<file path="src/rtl/keypad_scanner_pkg.sv">
// Shared keypad definitions: FSM states, frame classes and the Pmod KYPD key map,
// so the display path and any later keypad consumer decode keys identically.
package keypad_scanner_pkg;

   typedef enum logic [1:0] {
      ST_IDLE,
      ST_DEBOUNCE,
      ST_PRESSED,
      ST_RELEASE
   } scanState_t;

   typedef enum logic [1:0] {
      FR_NONE,
      FR_SINGLE,
      FR_MULTI
   } frameClass_t;

   // Nibble (row*4 + col) holds the hex code printed on that key.
   localparam logic [63:0] KEY_MAP = 64'hDEF0_C987_B654_A321;

   function automatic logic [3:0] keyCode(input logic [1:0] rowIdx, input logic [1:0] colIdx);
      logic [5:0] base;
      base = {rowIdx, colIdx, 2'b00};
      return KEY_MAP[base +: 4];
   endfunction

endpackage

</file>
<file path="src/rtl/keypad_scanner_row_sync.sv">
// Two-flop synchronizer for the four asynchronous, active-low keypad row lines.
module row_sync (
   input  logic       clk,
   input  logic       rst_n,
   input  logic [3:0] i_row,
   output logic [3:0] o_row
);

   logic [3:0] r_meta;
   logic [3:0] r_sync;

   always_ff @(posedge clk) begin
      if (!rst_n) begin
         r_meta <= 4'b1111;
         r_sync <= 4'b1111;
      end else begin
         r_meta <= i_row;
         r_sync <= r_meta;
      end
   end

   assign o_row = r_sync;

endmodule

</file>
<file path="src/rtl/keypad_scanner.sv">
// 4x4 matrix keypad scanner: column scan, frame classification, debounce FSM
// and a four-deep digit history feeding the seven-segment driver.
module keypad_scanner
   import keypad_scanner_pkg::*;
#(
   parameter int SCAN_DIV        = 100000,
   parameter int DEBOUNCE_FRAMES = 4
) (
   input  logic        clk,
   input  logic        rst_n,
   input  logic [3:0]  row,
   output logic [3:0]  col,
   output logic [3:0]  key,
   output logic        key_valid,
   output logic        key_held,
   output logic [15:0] digits
);

   localparam int DWELL_W = $clog2(SCAN_DIV);
   localparam int CNT_W   = $clog2(DEBOUNCE_FRAMES + 1);

   logic [3:0]         w_row;
   logic [DWELL_W-1:0] r_dwell;
   logic [1:0]         r_colIdx;
   logic [3:0]         r_colSamp [4];
   logic               r_evalPending;
   logic               w_sampleNow;

   row_sync u_rowSync (
      .clk   (clk),
      .rst_n (rst_n),
      .i_row (row),
      .o_row (w_row)
   );

   assign w_sampleNow = (r_dwell == DWELL_W'(SCAN_DIV - 1));

   // Samples are stored active-high (1 = key closed) per column; the frame is
   // complete after the column-3 sample and evaluated on the following cycle.
   always_ff @(posedge clk) begin
      if (!rst_n) begin
         r_dwell       <= '0;
         r_colIdx      <= 2'd0;
         r_evalPending <= 1'b0;
         for (int c = 0; c < 4; c++) r_colSamp[c] <= 4'b0000;
      end else begin
         r_evalPending <= 1'b0;
         if (w_sampleNow) begin
            r_dwell              <= '0;
            r_colIdx             <= r_colIdx + 2'd1;
            r_colSamp[r_colIdx]  <= ~w_row;
            r_evalPending        <= (r_colIdx == 2'd3);
         end else begin
            r_dwell <= r_dwell + DWELL_W'(1);
         end
      end
   end

   assign col = ~(4'b0001 << r_colIdx);

   logic [4:0]  w_hits;
   logic [1:0]  w_hitRow;
   logic [1:0]  w_hitCol;
   frameClass_t w_frameClass;
   logic [3:0]  w_frameKey;

   always_comb begin
      w_hits   = 5'd0;
      w_hitRow = 2'd0;
      w_hitCol = 2'd0;
      for (int c = 0; c < 4; c++) begin
         for (int r = 0; r < 4; r++) begin
            if (r_colSamp[c][r]) begin
               w_hits   = w_hits + 5'd1;
               w_hitRow = 2'(r);
               w_hitCol = 2'(c);
            end
         end
      end
      if (w_hits == 5'd0)      w_frameClass = FR_NONE;
      else if (w_hits == 5'd1) w_frameClass = FR_SINGLE;
      else                     w_frameClass = FR_MULTI;
      w_frameKey = keyCode(w_hitRow, w_hitCol);
   end

   scanState_t  r_state, w_stateNext;
   logic [CNT_W-1:0] r_cnt, w_cntNext, w_cntInc;
   logic [3:0]  r_cand, w_candNext;
   logic [3:0]  r_key, w_keyNext;
   logic        r_keyValid, w_keyValidNext;
   logic        r_keyHeld, w_keyHeldNext;
   logic [15:0] r_digits, w_digitsNext;
   logic        w_accept, w_release, w_single;

   always_ff @(posedge clk) begin
      if (!rst_n) begin
         r_state    <= ST_IDLE;
         r_cnt      <= '0;
         r_cand     <= 4'h0;
         r_key      <= 4'h0;
         r_keyValid <= 1'b0;
         r_keyHeld  <= 1'b0;
         r_digits   <= 16'h0000;
      end else begin
         r_state    <= w_stateNext;
         r_cnt      <= w_cntNext;
         r_cand     <= w_candNext;
         r_key      <= w_keyNext;
         r_keyValid <= w_keyValidNext;
         r_keyHeld  <= w_keyHeldNext;
         r_digits   <= w_digitsNext;
      end
   end

   // The FSM only moves on evaluation cycles; accept/release are shared actions
   // reached either from the debounce states or directly when one frame suffices.
   always_comb begin
      w_stateNext    = r_state;
      w_cntNext      = r_cnt;
      w_candNext     = r_cand;
      w_keyNext      = r_key;
      w_keyValidNext = 1'b0;
      w_keyHeldNext  = r_keyHeld;
      w_digitsNext   = r_digits;
      w_accept       = 1'b0;
      w_release      = 1'b0;
      w_cntInc       = r_cnt + CNT_W'(1);
      w_single       = (w_frameClass == FR_SINGLE);

      if (r_evalPending) begin
         case (r_state)
            ST_IDLE: begin
               if (w_single) begin
                  w_candNext = w_frameKey;
                  w_cntNext  = CNT_W'(1);
                  if (DEBOUNCE_FRAMES == 1) w_accept    = 1'b1;
                  else                      w_stateNext = ST_DEBOUNCE;
               end
            end
            ST_DEBOUNCE: begin
               if (!w_single) begin
                  w_stateNext = ST_IDLE;
               end else if (w_frameKey == r_cand) begin
                  w_cntNext = w_cntInc;
                  if (w_cntInc == CNT_W'(DEBOUNCE_FRAMES)) w_accept = 1'b1;
               end else begin
                  w_candNext = w_frameKey;
                  w_cntNext  = CNT_W'(1);
               end
            end
            ST_PRESSED: begin
               if (w_frameClass == FR_NONE) begin
                  w_cntNext = CNT_W'(1);
                  if (DEBOUNCE_FRAMES == 1) w_release   = 1'b1;
                  else                      w_stateNext = ST_RELEASE;
               end
            end
            ST_RELEASE: begin
               if (w_single && (w_frameKey == r_key)) begin
                  w_stateNext = ST_PRESSED;
               end else begin
                  w_cntNext = w_cntInc;
                  if (w_cntInc == CNT_W'(DEBOUNCE_FRAMES)) w_release = 1'b1;
               end
            end
            default: w_stateNext = ST_IDLE;
         endcase
      end

      if (w_accept) begin
         w_keyNext      = w_frameKey;
         w_keyValidNext = 1'b1;
         w_digitsNext   = {r_digits[11:0], w_frameKey};
         w_keyHeldNext  = 1'b1;
         w_stateNext    = ST_PRESSED;
      end
      if (w_release) begin
         w_keyHeldNext = 1'b0;
         w_stateNext   = ST_IDLE;
      end
   end

   assign key       = r_key;
   assign key_valid = r_keyValid;
   assign key_held  = r_keyHeld;
   assign digits    = r_digits;

endmodule
</file>
<file path="config.mk">
export PLATFORM = asap7
export DESIGN_NAME = keypad_scanner
export DESIGN_NICKNAME = d
export VERILOG_FILES = /design/src/rtl/keypad_scanner_pkg.sv /design/src/rtl/keypad_scanner_row_sync.sv /design/src/rtl/keypad_scanner.sv
export SDC_FILE = /design/constraint.sdc
export NUM_CORES = 1
export LEC_CHECK = 0
export BUFFER_PORTS_ARGS = -buffer_cell BUFx2_ASAP7_75t_R
export CELL_PAD_IN_SITES_DETAIL_PLACEMENT = 1
export CELL_PAD_IN_SITES_GLOBAL_PLACEMENT = 1
export CORE_MARGIN = 2
export CORE_UTILIZATION = 44
export CORNER = BC
export CTS_BUF_LIST = BUFx8_ASAP7_75t_R BUFx16f_ASAP7_75t_R
export CTS_CLUSTER_SIZE = 12
export DETAILED_ROUTE_END_ITERATION = 7
export PLACE_DENSITY_LB_ADDON = 0.05
export SETUP_SLACK_MARGIN = 5.0
export SLEW_MARGIN = 25
export SYNTH_ARGS = -nofsm -noshare
export SYNTH_HDL_FRONTEND = slang
export SYNTH_SLANG_ARGS = --single-unit
</file>
<file path="constraint.sdc">
# times in ps, capacitances in fF
create_clock -name clk -period 520 [get_ports clk]
set_clock_uncertainty 15 [all_clocks]
set_input_delay 130 -clock clk [delete_from_list [all_inputs] [get_ports clk]]
set_output_delay 130 -clock clk [all_outputs]
set_load 2 [all_outputs]
</file>
Yosys cells after proc, flatten, opt, wreduce, memory -nomap -nowiden
Memory sizes are Yosys's and may differ from the RTL's.
Cells that the tools add are included.
- flip-flop bits (word level): 59
- RAM bits: 16
- bits of input ports: 6
- logic and storage cells: 151
- memories: 1
- add/sub/neg operators: 18
- eq/ne operators: 21
- shifts and indexed selects: 2
- multiplexer cells: 78
- bitwise logic cells: 3
- reductions and logical operators: 15
- memories (memory ; words ; bits a word ; rd ports ; clocked after Yosys merged registers in ; wr ports ; line ; RTL):
    r_colSamp ; 4 ; 4 ; 4 ; 0 ; 4 ; keypad_scanner.sv:25 ; logic [3:0] r_colSamp [4];
- operators with widths (operator ; count):
    $add 5x1->5 const B ; 15
    $mux 5 ; 15
    $mux 2 ; 34
    $shiftx 64x7->4 const A ; 1
    $reduce_and 5->1 ; 4
    $add 17x1->17 const B ; 1
    $eq 17x17->1 const B ; 1
    $mux 1 ; 17
    $mux 4 ; 4
    $mux 3 ; 5
    $ne 2x2->1 const B ; 7
    $ne 3x3->1 const B ; 4
    $pmux 3 s4 ; 1
    $eq 4x4->1 ; 2
    $not 4->4 ; 2
    $pmux 2 s4 ; 1
    $pmux 4 s2 ; 1
    $eq 2x2->1 const B ; 3
    $eq 5x1->1 const B ; 1
    $logic_not 5->1 ; 1
    $eq 2x1->1 const B ; 2
    $logic_not 2->1 ; 2
    $reduce_bool 2->1 ; 2
    $reduce_or 2->1 ; 2
    9 further kinds ; 9

Longest topological paths before layout
Gate-level depths: netlist of run 1.
An unclocked memory read counts as a cell.
- depth in word-level cells: 41
- gate-level depth with buffers: 20

Modules after synthesis
Synthesis of run 1 repeated with hierarchy kept, for this count alone.
- cell total of the unflattened synthesis: 552
- area total of the unflattened synthesis: 66.966 um2
- by module, submodules not included (module ; instances ; cells each ; area each (um2) ; seq. area each (um2)):
    keypad_scanner ; 1 ; 527 ; 62.854 ; 18.371
    row_sync ; 1 ; 25 ; 4.112 ; 2.333

Worst setup path after synthesis of run 1
No wires, ideal clock.
- path type: register to register
- start point: memory r_colSamp[0][1]
- end point: register r_digits[11], in the netlist digits[11]
- library setup time: 10.1 ps
- arrival time: 478.9 ps
- setup slack: 16.0 ps
- cell stages (with the launch flop): 19
- buffers on the path: 3
- clock period less this slack: 504.0 ps
- cells stage by stage: DFFHQNx1 -> XOR2x2 -> XNOR2x1 -> BUFx3 -> AOI211x1 -> OR5x1 -> OR4x1 -> XOR2x2 -> OR3x1 -> FAx1 -> INVx1 -> OA211x2 -> OA31x2 -> NAND3x1 -> NOR3x1 -> AND3x2 -> BUFx4f -> BUFx3 -> OA211x2
- RTL lines (item ; line ; RTL):
    start: declaration ; keypad_scanner.sv:25 ;
    end signal: assignment ; keypad_scanner.sv:111 ; r_digits <= w_digitsNext;
    end: declaration ; keypad_scanner.sv:92 ; logic [15:0] r_digits, w_digitsNext;

==> impl_results.md, run 1 <==
* Port Buffers at 31
* Synth unique cells at 34
* Final instance area at 76.4 um^2
* Max-Cap Viols at 0
* Mapped Cells at 567
* Post-synth top flop: DFFHQNx1
* Hold WC Path Type: reg2reg
* Fin crit share at 95.3%
* Post-layout utilization of the core at 50.4%
* Worst-Skew Late Latency at 41 ps
* Root buffer cell: BUFx8
* Starting Density at 45.7%
* Area of the multi-input gates at 43.1 um^2
* Tightest Pin Transition at 104 ps
* Reg power frac at 48.8%
* Placed cell area at 73.3 um^2
* Tmin final at 495 ps
* P_leak at 56.4 nW
* Syn Area/Cell at 0.122 um^2
* Synth Warn # at 1
* R2r startpoint: r_colSamp[0][1]
* Chip width at 16.6 um
* Number of fillers in the final layout at 1,053
* RePlAce Congestion at 0.546
* Share of layout cells above drive strength 1 at 35.2%
* Final WL at 1.47 mm
* Pre-Repair DR Iteration Count at 4
* Post-DP HPWL at 1.13 mm
* Setup Viol. Count Final at 0
* Comb power frac at 1.9%
* Sequential Area at 20.7 um^2
* Hold Startpoint: u_rowSync.r_meta[2]
* Number of global-route vias before repair at 4,911
* Total track usage at 6.30%
* Relative slew slack at 67.4%
* Synthesis-stage register bit count at 71
* Power Density at 5610 nW/um^2
* Switching share of power at 21.3%
* CTS tree: built
* Vias at 5,148
* Post-route setup TNS at 0 ps
* Fmax at 2020 MHz
* Crit path max fanout at 12
* Iteration-0 DRC Markers at 154
* ANT nets after route at 0
* Nets@finish at 605
* Post-synth top area cell: DFFHQNx1
* Clock-pin slew on the worst setup and hold paths at 12 ps
* Mapped Area at 69.3 um^2
* Final-report hold violation count at 0
* Num rows at 45
* Antenna Cells at 0
* Top-count cell post-synth: DFFHQNx1
* Crit path kind: reg2reg
* Ys async rst share at 0%
* Startpoint types: register
* Post-route DRC at 0
* RSZ-0062 raised after global routing: false
* Fin. max-slew vios at 0
* Worst flop-to-flop path endpoint: key[2]
* Synth top cells by count: DFFHQNx1, INVx1, NAND2x1
* Global-route wire length before repair at 2.37 mm
* Peak supply drop at 2.16 mV
* Top cells by area, synth: DFFHQNx1, OA211x2, XNOR2x2
* Die height at 16.6 um
* WP data required at 538 ps
* Gr ovfl total at 0
* Hold EP: u_rowSync.o_row[2]
* Register area share after synthesis at 29.9%
* Die Area at 274 um^2
* TritonCTS buffer count at 9
* Power Internal at 0.338 mW
* Layout area overhead at 10.3%
* Yosys top cell area share at 29.9%
* Post-Syn Nets at 574
* WP data arrival at 513 ps
* Clock Power Share at 49.3%
* IO Count at 32
* FF-to-FF setup slack at 25 ps
* CTS HTree Levels at 3
* Reg2reg path depth at 19
* Status: finished, final reports clean
* Setup crit end kind: register
* WHS Path Cells at 1
* # clock sinks at 71
* Total core area at 152 um^2
* Drt via density at 7.43
* Net Sw Power at 0.0912 mW
* CTS max path bufs at 2
* Largest net degree at the start of global routing at 42
* Wire length per cell at 2.12 um
* Total power draw at 0.429 mW
[state kept, by name (all words and copies together) (netlist names)]
register and flops:
r_state 2, r_cnt 3, r_cand 4, r_colSamp 16, u_rowSync.r_meta 4, key 3
digits 13, r_dwell 17, key_valid 1, key_held 1, u_rowSync.o_row 4, r_evalPending 1
r_colIdx 2
[timing repair]
item | CTS | global route
endpoints found under the setup margin | 0 | 12
setup buffers | 0 | 3
gates resized for setup | 0 | 1
hold buffers | 0 | 0
[placed cells by master, fill, tap and decap left out, types with 9 or more instances in the layout]
| master | instances |
|---|---|
| XNOR2x2 | 32 |
| BUFx3 | 22 |
| OR3x1 | 21 |
| OR4x1 | 10 |
| OR2x2 | 15 |
| BUFx2 | 31 |
| OA211x2 | 46 |
| AND2x2 | 17 |
| AO32x1 | 18 |
| NAND2x1 | 52 |
| DFFHQNx1 | 71 |
| AND4x1 | 9 |
| AND3x1 | 46 |
| INVx1 | 64 |
| NOR2x1 | 22 |
| BUFx8 | 10 |
| OA21x2 | 19 |
| OR5x1 | 10 |
| AO21x1 | 27 |
[metal layers]
metal  vias to the layer above  routed length [um]  share of wire [%]  track usage, %
M7                           -                   0                  0               0
M5                           0                  23                1.6            1.26
M3                         174                 733                 50            13.2
M2                        2906                 608                 41            13.7
M6                           0                   0                  0               0
M1                        2044                   -                  -               -
M4                          24                 100                6.8            2.13
[worst max-delay path by stage]
stage	from	depth (start not counted)	slack [ps]	end
finish	r_colSamp[0][1]	19	25	key[2]
global route	r_colSamp[0][1]	19	5	digits[14]
CTS	r_colSamp[0][1]	19	10	key[2]
detailed placement	r_colSamp[0][1]	19	9	key[2]
global placement	r_colSamp[0][1]	19	15	key[2]
floorplan	r_colSamp[0][1]	18	16	digits[11]
[per-stage QoR]
step | cells | worst slack, ps | hold slack (ps)
finish | 693 | 24.7 | 14.6
global route | 693 | 5.31 | 15.2
CTS | 690 | 10.2 | 14.9
detailed placement | 674 | 8.65 | 14.4
global placement | 674 | 15.1 | 14.0
floorplan | 567 | 16.0 | 13.9
[logic make-up after synthesis]
| logic type | count (synthesis) | synth area share [%] |
|---|---|---|
| fa+ha+maj | 3 | 0.673 |
| xor+xnor | 45 | 10.5 |
| simple gates | 216 | 29.1 |
| flops | 71 | 29.9 |
| compound gates | 133 | 21.7 |
| buf+inv | 99 | 8.12 |
[power groups by stage]
stage / Combinational [mW] / Clock, mW / Sequential (mW)
after floorplan: 0.00693 / 0 / 0.216
after global placement: 0.00804 / 0 / 0.216
after detailed placement: 0.00815 / 0 / 0.216
after CTS: 0.00820 / 0.212 / 0.210
after global routing: 0.00858 / 0.218 / 0.209
final: 0.00812 / 0.211 / 0.210
[critical path: stages, from the launching register on]
cell      delay (ps)
DFFHQNx1          41
XOR2x2            34
XNOR2x1           21
BUFx3             23
AOI211x1          10
OR5x1             33
OR4x1             29
XOR2x2            25
OR3x1             25
FAx1              29
BUFx3             19
AND3x1            19
AOI211x1          14
OA31x2            26
NAND3x1           19
NOR3x1            23
AND3x4            29
BUFx3             21
NAND2x1            8
OA211x2           20
[cell type report]
| type | count | area share [%] |
|---|---|---|
| clock buffers | 12 | 3.13 |
| multi-input cells | 397 | 56.4 |
| flip-flops and latches | 71 | 27.1 |
| inverters | 64 | 3.66 |
| well taps | 90 | 3.43 |
| clock inverters | 4 | 0.477 |
| repair buffers | 55 | 5.86 |
Power figures use the tool's default switching activity.
==> inputs of run 2 (changes only) <==
--- a/config.mk
+++ b/config.mk
@@ -5,9 +5,11 @@
 export SDC_FILE = /design/constraint.sdc
 export NUM_CORES = 1
 export LEC_CHECK = 0
+export ABC_CLOCK_PERIOD_IN_PS = 520
 export BUFFER_PORTS_ARGS = -buffer_cell BUFx2_ASAP7_75t_R
 export CELL_PAD_IN_SITES_DETAIL_PLACEMENT = 1
 export CELL_PAD_IN_SITES_GLOBAL_PLACEMENT = 1
+export CORE_ASPECT_RATIO = 1.5
 export CORE_MARGIN = 2
 export CORE_UTILIZATION = 44
 export CORNER = BC
==> run 2 against run 1 <==
- wire length decreased by 1.7%
- non-clock buffer count increased by 1
- combinational power decreased by 1%
- count of clock-buffer cells in the layout is 2 lower
- worst setup slack lost 5.0 ps
- register-to-register slack worse by 5 ps
- sequential cell count unchanged
==> impl_results.md, run 2 (synthesis results as in run 1) <==
* Port Buffers at 31 (unchanged)
* CP Buf/Inv Count at 3 (unchanged)
* DP Worst Slack at 8.90 ps (was 8.65 ps)
* Post-layout utilization of the core at 50.1% (was 50.4%)
* Number of global-route vias before repair at 4,983 (was 4,911)
* Slowest-stage cell, CP: DFFHQNx1 (unchanged)
* Reg2reg path depth at 19 (unchanged)
* Layout area overhead at 10.9% (was 10.3%)
* CTS HTree Levels at 3 (unchanged)
* P_leak at 56.0 nW (was 56.4 nW)
* Drt via density at 6.98 (was 7.43)
* Worst flop-to-flop path endpoint: key[2] (unchanged)
* End of the critical path: key[2] (unchanged)
* Post-route setup TNS at 0 ps (unchanged)
* R2r startpoint: r_colSamp[0][1] (unchanged)
* Die height at 19.4 um (was 16.6 um)
* Peak supply drop at 1.87 mV (was 2.16 mV)
* Total core area at 153 um^2 (was 152 um^2)
* Final instance area at 76.9 um^2 (was 76.4 um^2)
* Setup crit end kind: register (unchanged)
* # clock sinks at 71 (unchanged)
* Nets@finish at 606 (was 605)
* Crit-path leading delay family: simple AND/OR/NAND/NOR gates (unchanged)
* Crit path top cell by count: BUFx3 (unchanged)
* Largest Register: r_dwell (unchanged)
* Chip width at 14.2 um (was 16.6 um)
* Die Area at 276 um^2 (was 274 um^2)
* Gr ovfl total at 0 (unchanged)
* Hold WC Path Type: reg2reg (unchanged)
* WP data required at 538 ps (about the same)
* Total power draw at 0.396 mW (was 0.429 mW)
* ANT nets after route at 0 (unchanged)
* Iteration-0 DRC Markers at 115 (was 154)
* CTS tree: built (unchanged)
* Share of layout cells above drive strength 1 at 35.3% (was 35.2%)
* WP depth at 19 (unchanged)
* Max-Cap Viols at 0 (unchanged)
* Largest net degree at the start of global routing at 42 (unchanged)
* Startpoint types: register (unchanged)
* TritonCTS buffer count at 9 (unchanged)
* Fin. max-slew vios at 0 (unchanged)
* Post-DP HPWL at 1.15 mm (was 1.13 mm)
* Root buffer cell: BUFx8 (unchanged)
* Max reg flops at 17 (unchanged)
* Final-report hold violation count at 0 (unchanged)
* Critical Path Start: r_colSamp[0][1] (unchanged)
* Wire length per cell at 2.01 um (was 2.12 um)
* Worst stage delay on the critical path at 41 ps (about the same)
* Setup Viol. Count Final at 0 (unchanged)
* Tmin final at 500 ps (was 495 ps)
* Tightest Pin Transition at 102 ps (was 104 ps)
* Leading cell type in the layout, fill and taps excluded: DFFHQNx1 (unchanged)
* Num rows at 56 (was 45)
* Status: finished, final reports clean (unchanged)
* Crit path kind: reg2reg (unchanged)
* Vias at 4,996 (was 5,148)
* Post-route DRC at 0 (unchanged)
* FF-to-FF setup slack at 20 ps (was 25 ps)
* CTS max path bufs at 2 (unchanged)
* Worst-Skew Late Latency at 41 ps (about the same)
* IO Count at 32 (unchanged)
* Crit path max fanout at 17 (was 12)
* Pre-Repair DR Iteration Count at 4 (unchanged)
* # hold bufs at CTS at 0 (unchanged)
* Global-route wire length before repair at 2.32 mm (was 2.37 mm)
* Power Density at 5150 nW/um^2 (was 5610 nW/um^2)
* Placed cell area at 73.9 um^2 (was 73.3 um^2)
* Clock-pin slew on the worst setup and hold paths at 13 ps (was 12 ps)
* Total track usage at 6.37% (was 6.30%)
* Relative slew slack at 68.0% (was 67.4%)
* Ordered cell list for the critical path: XOR2x2 > XNOR2x1 > BUFx3 > AOI211x1 > OR5x1 > OR4x1 > XOR2x2 > OR3x1 > FAx1 > BUFx3 > AND3x1 > AOI211x1 > OA31x2 > NAND3x1 > NOR3x1 > AND3x4 > BUFx3 > NAND2x1 > OA211x2 (unchanged)
* Starting Density at 45.2% (was 45.7%)
* Fin crit share at 96.2% (was 95.3%)
* Final WL at 1.44 mm (was 1.47 mm)
* Antenna Cells at 0 (unchanged)
* Setup ws final at 19.7 ps (was 24.7 ps)
* WP data arrival at 518 ps (was 513 ps)
* Commonest cells after routing, fill and taps aside: DFFHQNx1, INVx1, NAND2x1 (unchanged)
* Fmax at 2000 MHz (was 2020 MHz)
* RePlAce Congestion at 0.586 (was 0.546)
* RSZ-0062 raised after global routing: false (unchanged)
## run 2: metrics by stage
stage	instances	hold WS [ps]
2_1_floorplan	567	13.9
3_3_place_gp	695	14.1
3_5_place_dp	695	15.0
4_1_cts	711	15.3
5_1_grt	716	15.5
6_report	716	15.3
## run 2: layout make-up
cell class	count	area (um^2)
Clock buffer	10	1.75
Sequential cell	71	20.7
Multi-Input combinational cell	397	43.1
Inverter	64	2.80
Timing Repair Buffer	56	4.56
Tap cell	112	3.27
Fill cell	1118	76.6
Clock inverter	6	0.729
## run 2: routing by layer
layer  up-vias  routed length, um  global-route usage, %
M1        2049                  -                      -
M2        2769                505                   11.6
M3         141                815                   15.1
M4          37                 75                   1.86
M5           0                 45                   1.87
M6           0                  0                      0
M7           -                  0                      0
## run 2: repair_timing
item | in CTS | in global routing
hold endpoints to repair | 0 | 0
setup endpoints to repair | 0 | 13
resized for setup | 0 | 1
setup buffers | 0 | 5
## run 2: where the power goes
group	internal (mW)	switching [mW]	leakage, nW
clock network	0.0941	0.0845	1.91
logic	0.00357	0.00440	42.6
registers	0.208	0.00174	11.5
## run 2: worst register-to-register path: stages (launching register included)
cell and delay, ps:
DFFHQNx1 41, XOR2x2 34, XNOR2x1 22, BUFx3 23, AOI211x1 10, OR5x1 33
OR4x1 30, XOR2x2 26, OR3x1 25, FAx1 29, BUFx3 19, AND3x1 20
AOI211x1 13, OA31x2 25, NAND3x1 18, NOR3x1 24, AND3x4 32, BUFx3 25
NAND2x1 8, OA211x2 21
## run 2: worst min path at each step
stage	start	endpoint	depth (start not counted)
floorplan	u_rowSync.r_meta[2]	u_rowSync.o_row[2]	1
global placement	u_rowSync.r_meta[2]	u_rowSync.o_row[2]	1
detailed placement	u_rowSync.r_meta[2]	u_rowSync.o_row[2]	1
CTS	u_rowSync.r_meta[2]	u_rowSync.o_row[2]	1
global route	u_rowSync.r_meta[2]	u_rowSync.o_row[2]	1
finish	u_rowSync.r_meta[2]	u_rowSync.o_row[2]	1
==> inputs of run 3 (changes only) <==
--- a/config.mk
+++ b/config.mk
@@ -21,4 +21,6 @@
 export SLEW_MARGIN = 25
 export SYNTH_ARGS = -nofsm -noshare
 export SYNTH_HDL_FRONTEND = slang
+export SYNTH_HIERARCHICAL = 1
+export SYNTH_MINIMUM_KEEP_SIZE = 0
 export SYNTH_SLANG_ARGS = --single-unit
==> run 3 against run 2 <==
- largest power group is now clock
- critical endpoint is now r_cnt[0]
- sequential share of layout area increased by 0.80 points
- worst setup slack got worse by 2.6 ps
- wire length decreased by 7.7%
- sequential cell count unchanged
- register-to-register slack got worse by 3 ps
- count of clock-buffer cells in the layout increased by 2
- final cell count decreased by 4.2%
==> impl_results.md, run 3 <==
* Status: finished, final reports clean (unchanged)
* M3 Routed Length at 757 um (was 815 um)
* Placed cell count at 668 (was 695)
* Finished Layout Cells at 686 (was 716)
* Nets@finish at 578 (was 606)
* Post-synth top area cell: DFFHQNx1 (unchanged)
* Post-route DRC at 0 (unchanged)
* FF-to-FF setup slack at 17 ps (was 20 ps)
* Total track usage at 6.01% (was 6.37%)
* Hold WC Path Type: reg2reg (unchanged)
* Clock-pin slew on the worst setup and hold paths at 15 ps (was 13 ps)
* CTS max path bufs at 2 (unchanged)
* Ys async rst share at 0% (unchanged)
* Hold WS at 17.0 ps (was 15.3 ps)
* Fin. max-slew vios at 0 (unchanged)
* Synth unique cells at 35 (was 34)
* Layout area overhead at 11.5% (was 10.9%)
* Post-synth top flop: DFFHQNx1 (unchanged)
* Top cells by area, synth: DFFHQNx1, NAND2x1, XNOR2x2 (was DFFHQNx1, OA211x2, XNOR2x2)
* WHS Path Cells at 1 (unchanged)
* Max reg flops at 17 (unchanged)
* Mapped Area at 67.0 um^2 (was 69.3 um^2)
* Num rows at 55 (was 56)
* Number of global-route vias before repair at 4,619 (was 4,983)
* Crit path kind: reg2reg (unchanged)
* P_leak at 53.9 nW (was 56.0 nW)
* Reg2reg path depth at 16 (was 19)
* Gr ovfl total at 0 (unchanged)
* Largest net degree at the start of global routing at 57 (was 42)
* Startpoint types: register (unchanged)
* Wire length per cell at 1.94 um (was 2.01 um)
* Synth top cells by count: DFFHQNx1, INVx1, NAND2x1 (unchanged)
* # clock sinks at 71 (unchanged)
* Antenna Cells at 0 (unchanged)
* Final WL at 1.33 mm (was 1.44 mm)
* Area of the multi-input gates at 40.8 um^2 (was 43.1 um^2)
* TritonCTS buffer count at 9 (unchanged)
* Main combinational cell family by area after synthesis: simple AND/OR/NAND/NOR gates (unchanged)
* Final-report hold violation count at 0 (unchanged)
* ANT nets after route at 0 (unchanged)
* DP Worst Slack at 7.97 ps (was 8.90 ps)
* Simple-gate share of the synthesized area at 31.3% (was 29.1%)
* Worst flop-to-flop path endpoint: r_cnt[0] (was key[2])
* Synth Warn # at 33 (was 1)
* R2r startpoint: r_colSamp[0][1] (unchanged)
* Post-Syn Nets at 559 (was 574)
* Max-Cap Viols at 0 (unchanged)
* Yosys top cell area share at 30.9% (was 29.9%)
* M4 routed WL at 55 um (was 75 um)
* Sequential Area at 20.7 um^2 (unchanged)
* Commonest cells after routing, fill and taps aside: DFFHQNx1, INVx1, NAND2x1 (unchanged)
* Hold EP: u_rowSync/o_row[1] (was u_rowSync.o_row[2])
* Fmax at 1990 MHz (was 2000 MHz)
* Die Area at 269 um^2 (was 276 um^2)
* Number of fillers in the final layout at 1,048 (was 1,118)
* CTS tree: built (unchanged)
* Register area share after synthesis at 30.9% (was 29.9%)
* WL M2 at 490 um (was 505 um)
* Tmin final at 503 ps (was 500 ps)
* Largest Register: r_dwell (unchanged)
* # hold bufs at CTS at 0 (unchanged)
* Share of layout cells above drive strength 1 at 39.4% (was 35.3%)
* Setup Viol. Count Final at 0 (unchanged)
* Setup crit end kind: register (unchanged)
* RSZ-0062 raised after global routing: false (unchanged)
* WP data arrival at 527 ps (was 518 ps)
* Power Density at 5880 nW/um^2 (was 5150 nW/um^2)
* Crit path max fanout at 6 (was 17)
* Area share of fa/ha/maj cells after synthesis at 1.09% (was 0.673%)
* Peak supply drop at 2.20 mV (was 1.87 mV)
* RePlAce Congestion at 0.556 (was 0.586)
* Leading cell type in the layout, fill and taps excluded: DFFHQNx1 (unchanged)
* Tightest Pin Transition at 183 ps (was 102 ps)
* Worst-Skew Late Latency at 42 ps (was 41 ps)
* Relative slew slack at 42.9% (was 68.0%)
* CTS HTree Levels at 3 (unchanged)
* WP data required at 544 ps (was 538 ps)
* Iteration-0 DRC Markers at 65 (was 115)
* Total core area at 148 um^2 (was 153 um^2)
* Synthesis-stage register bit count at 71 (unchanged)
* Pre-Repair DR Iteration Count at 4 (unchanged)
* Total power draw at 0.439 mW (was 0.396 mW)
* XOR/XNOR Fraction of Synth Area at 9.38% (was 10.5%)
* Compound-Gate Fraction of Synth Area at 18.2% (was 21.7%)
* Mapped Cells at 552 (was 567)
* Port Buffers at 31 (unchanged)
* Drt via density at 6.69 (was 6.98)
* Global-route wire length before repair at 2.16 mm (was 2.32 mm)
* Setup ws final at 17.1 ps (was 19.7 ps)
* Die height at 19.1 um (was 19.4 um)
* Vias at 4,590 (was 4,996)
* Starting Density at 45.1% (was 45.2%)
* Post-DP HPWL at 1.03 mm (was 1.15 mm)
* Root buffer cell: BUFx8 (unchanged)
* Hold Startpoint: u_rowSync/r_meta[1] (was u_rowSync.r_meta[2])
* Top-count cell post-synth: DFFHQNx1 (unchanged)
* Fin crit share at 96.7% (was 96.2%)
* IO Count at 32 (unchanged)
* Chip width at 14.1 um (was 14.2 um)
* Syn Area/Cell at 0.121 um^2 (was 0.122 um^2)
run 3: changes by cell type after synthesis, moves of 6 or more:
| cell | change |
|---|---|
| AND2x2 | +16 |
| AND3x1 | -16 |
| AO32x1 | -16 |
| OA211x2 | -13 |
| OA21x2 | +11 |
| NAND2x2 | +8 |
| AOI211x1 | -7 |
| BUFx2 | +7 |
| OR4x1 | +7 |
| OR5x1 | -6 |
| XNOR2x2 | -6 |
run 3: metrics by stage:
stage / TNS [ps] / util (%) / cell area [um^2]
2_1_floorplan: -162 / - / 67.6
3_3_place_gp: 0 / 47.9 / 71.1
3_5_place_dp: 0 / 47.9 / 71.1
4_1_cts: 0 / 50.1 / 74.3
5_1_grt: 0 / 50.3 / 74.7
6_report: 0 / 50.3 / 74.7
run 3: logic make-up (layout without fill, tap and decap cells):
family | count (synthesis) | after routing
buf+inv | 103 | 127
xor+xnor | 39 | 39
fa+ha+maj | 5 | 5
simple gates | 222 | 222
flops | 71 | 71
compound gates | 112 | 112
run 3: worst max path at each step:
stage               startpoint         to  slack, ps
2_1_floorplan  r_colSamp[0][1]  digits[4]        -12
3_3_place_gp   r_colSamp[0][1]  digits[9]         11
3_5_place_dp   r_colSamp[0][1]  digits[9]          8
4_1_cts        r_colSamp[0][1]  digits[8]         12
5_1_grt        r_colSamp[0][1]   r_cnt[0]          4
6_report       r_colSamp[0][1]   r_cnt[0]         17
run 3: layout make-up:
| cell class | count | share of cell area (%) |
|---|---|---|
| clock inverters | 4 | 1.15 |
| multi-input cells | 378 | 54.6 |
| well taps | 110 | 4.30 |
| flip-flops and latches | 71 | 27.7 |
| clock buffers | 12 | 3.20 |
| repair buffers | 48 | 5.35 |
| inverters | 63 | 3.71 |
run 3: metal layers:
layer  global-route usage (%)  share of wire (%)  vias up
M4                       1.88                4.1       27
M3                       14.3                 57      102
M5                       1.29                2.0        0
M6                          0                  0        0
M7                          0                  0        -
M2                       11.3                 37     2573
M1                          -                  -     1888
run 3: power breakdown:
| group | switching [mW] | leakage (nW) | internal (mW) |
|---|---|---|---|
| registers | 0.00147 | 11.5 | 0.207 |
| clock network | 0.0919 | 2.54 | 0.128 |
| logic | 0.00641 | 39.8 | 0.00358 |
| total | 0.0997 | 53.9 | 0.339 |
run 3: timing repair:
item	CTS	global route
endpoints found under the hold margin	0	0
endpoints found under the setup margin	0	22
setup buffers	0	1
gates resized for setup	0	6
run 3: worst max-delay path: stages (launching register included):
cell and delay, ps:
DFFHQNx1 41, XOR2x2 30, XOR2x2 29, XNOR2x2 31, BUFx3 19, XNOR2x1 19
OA211x2 28, OR4x1 32, MAJx2 29, OR3x2 33, AND5x1 21, OR4x2 37
AND2x2 19, OR4x1 27, OA211x2 33, OR4x1 26, OA211x2 25
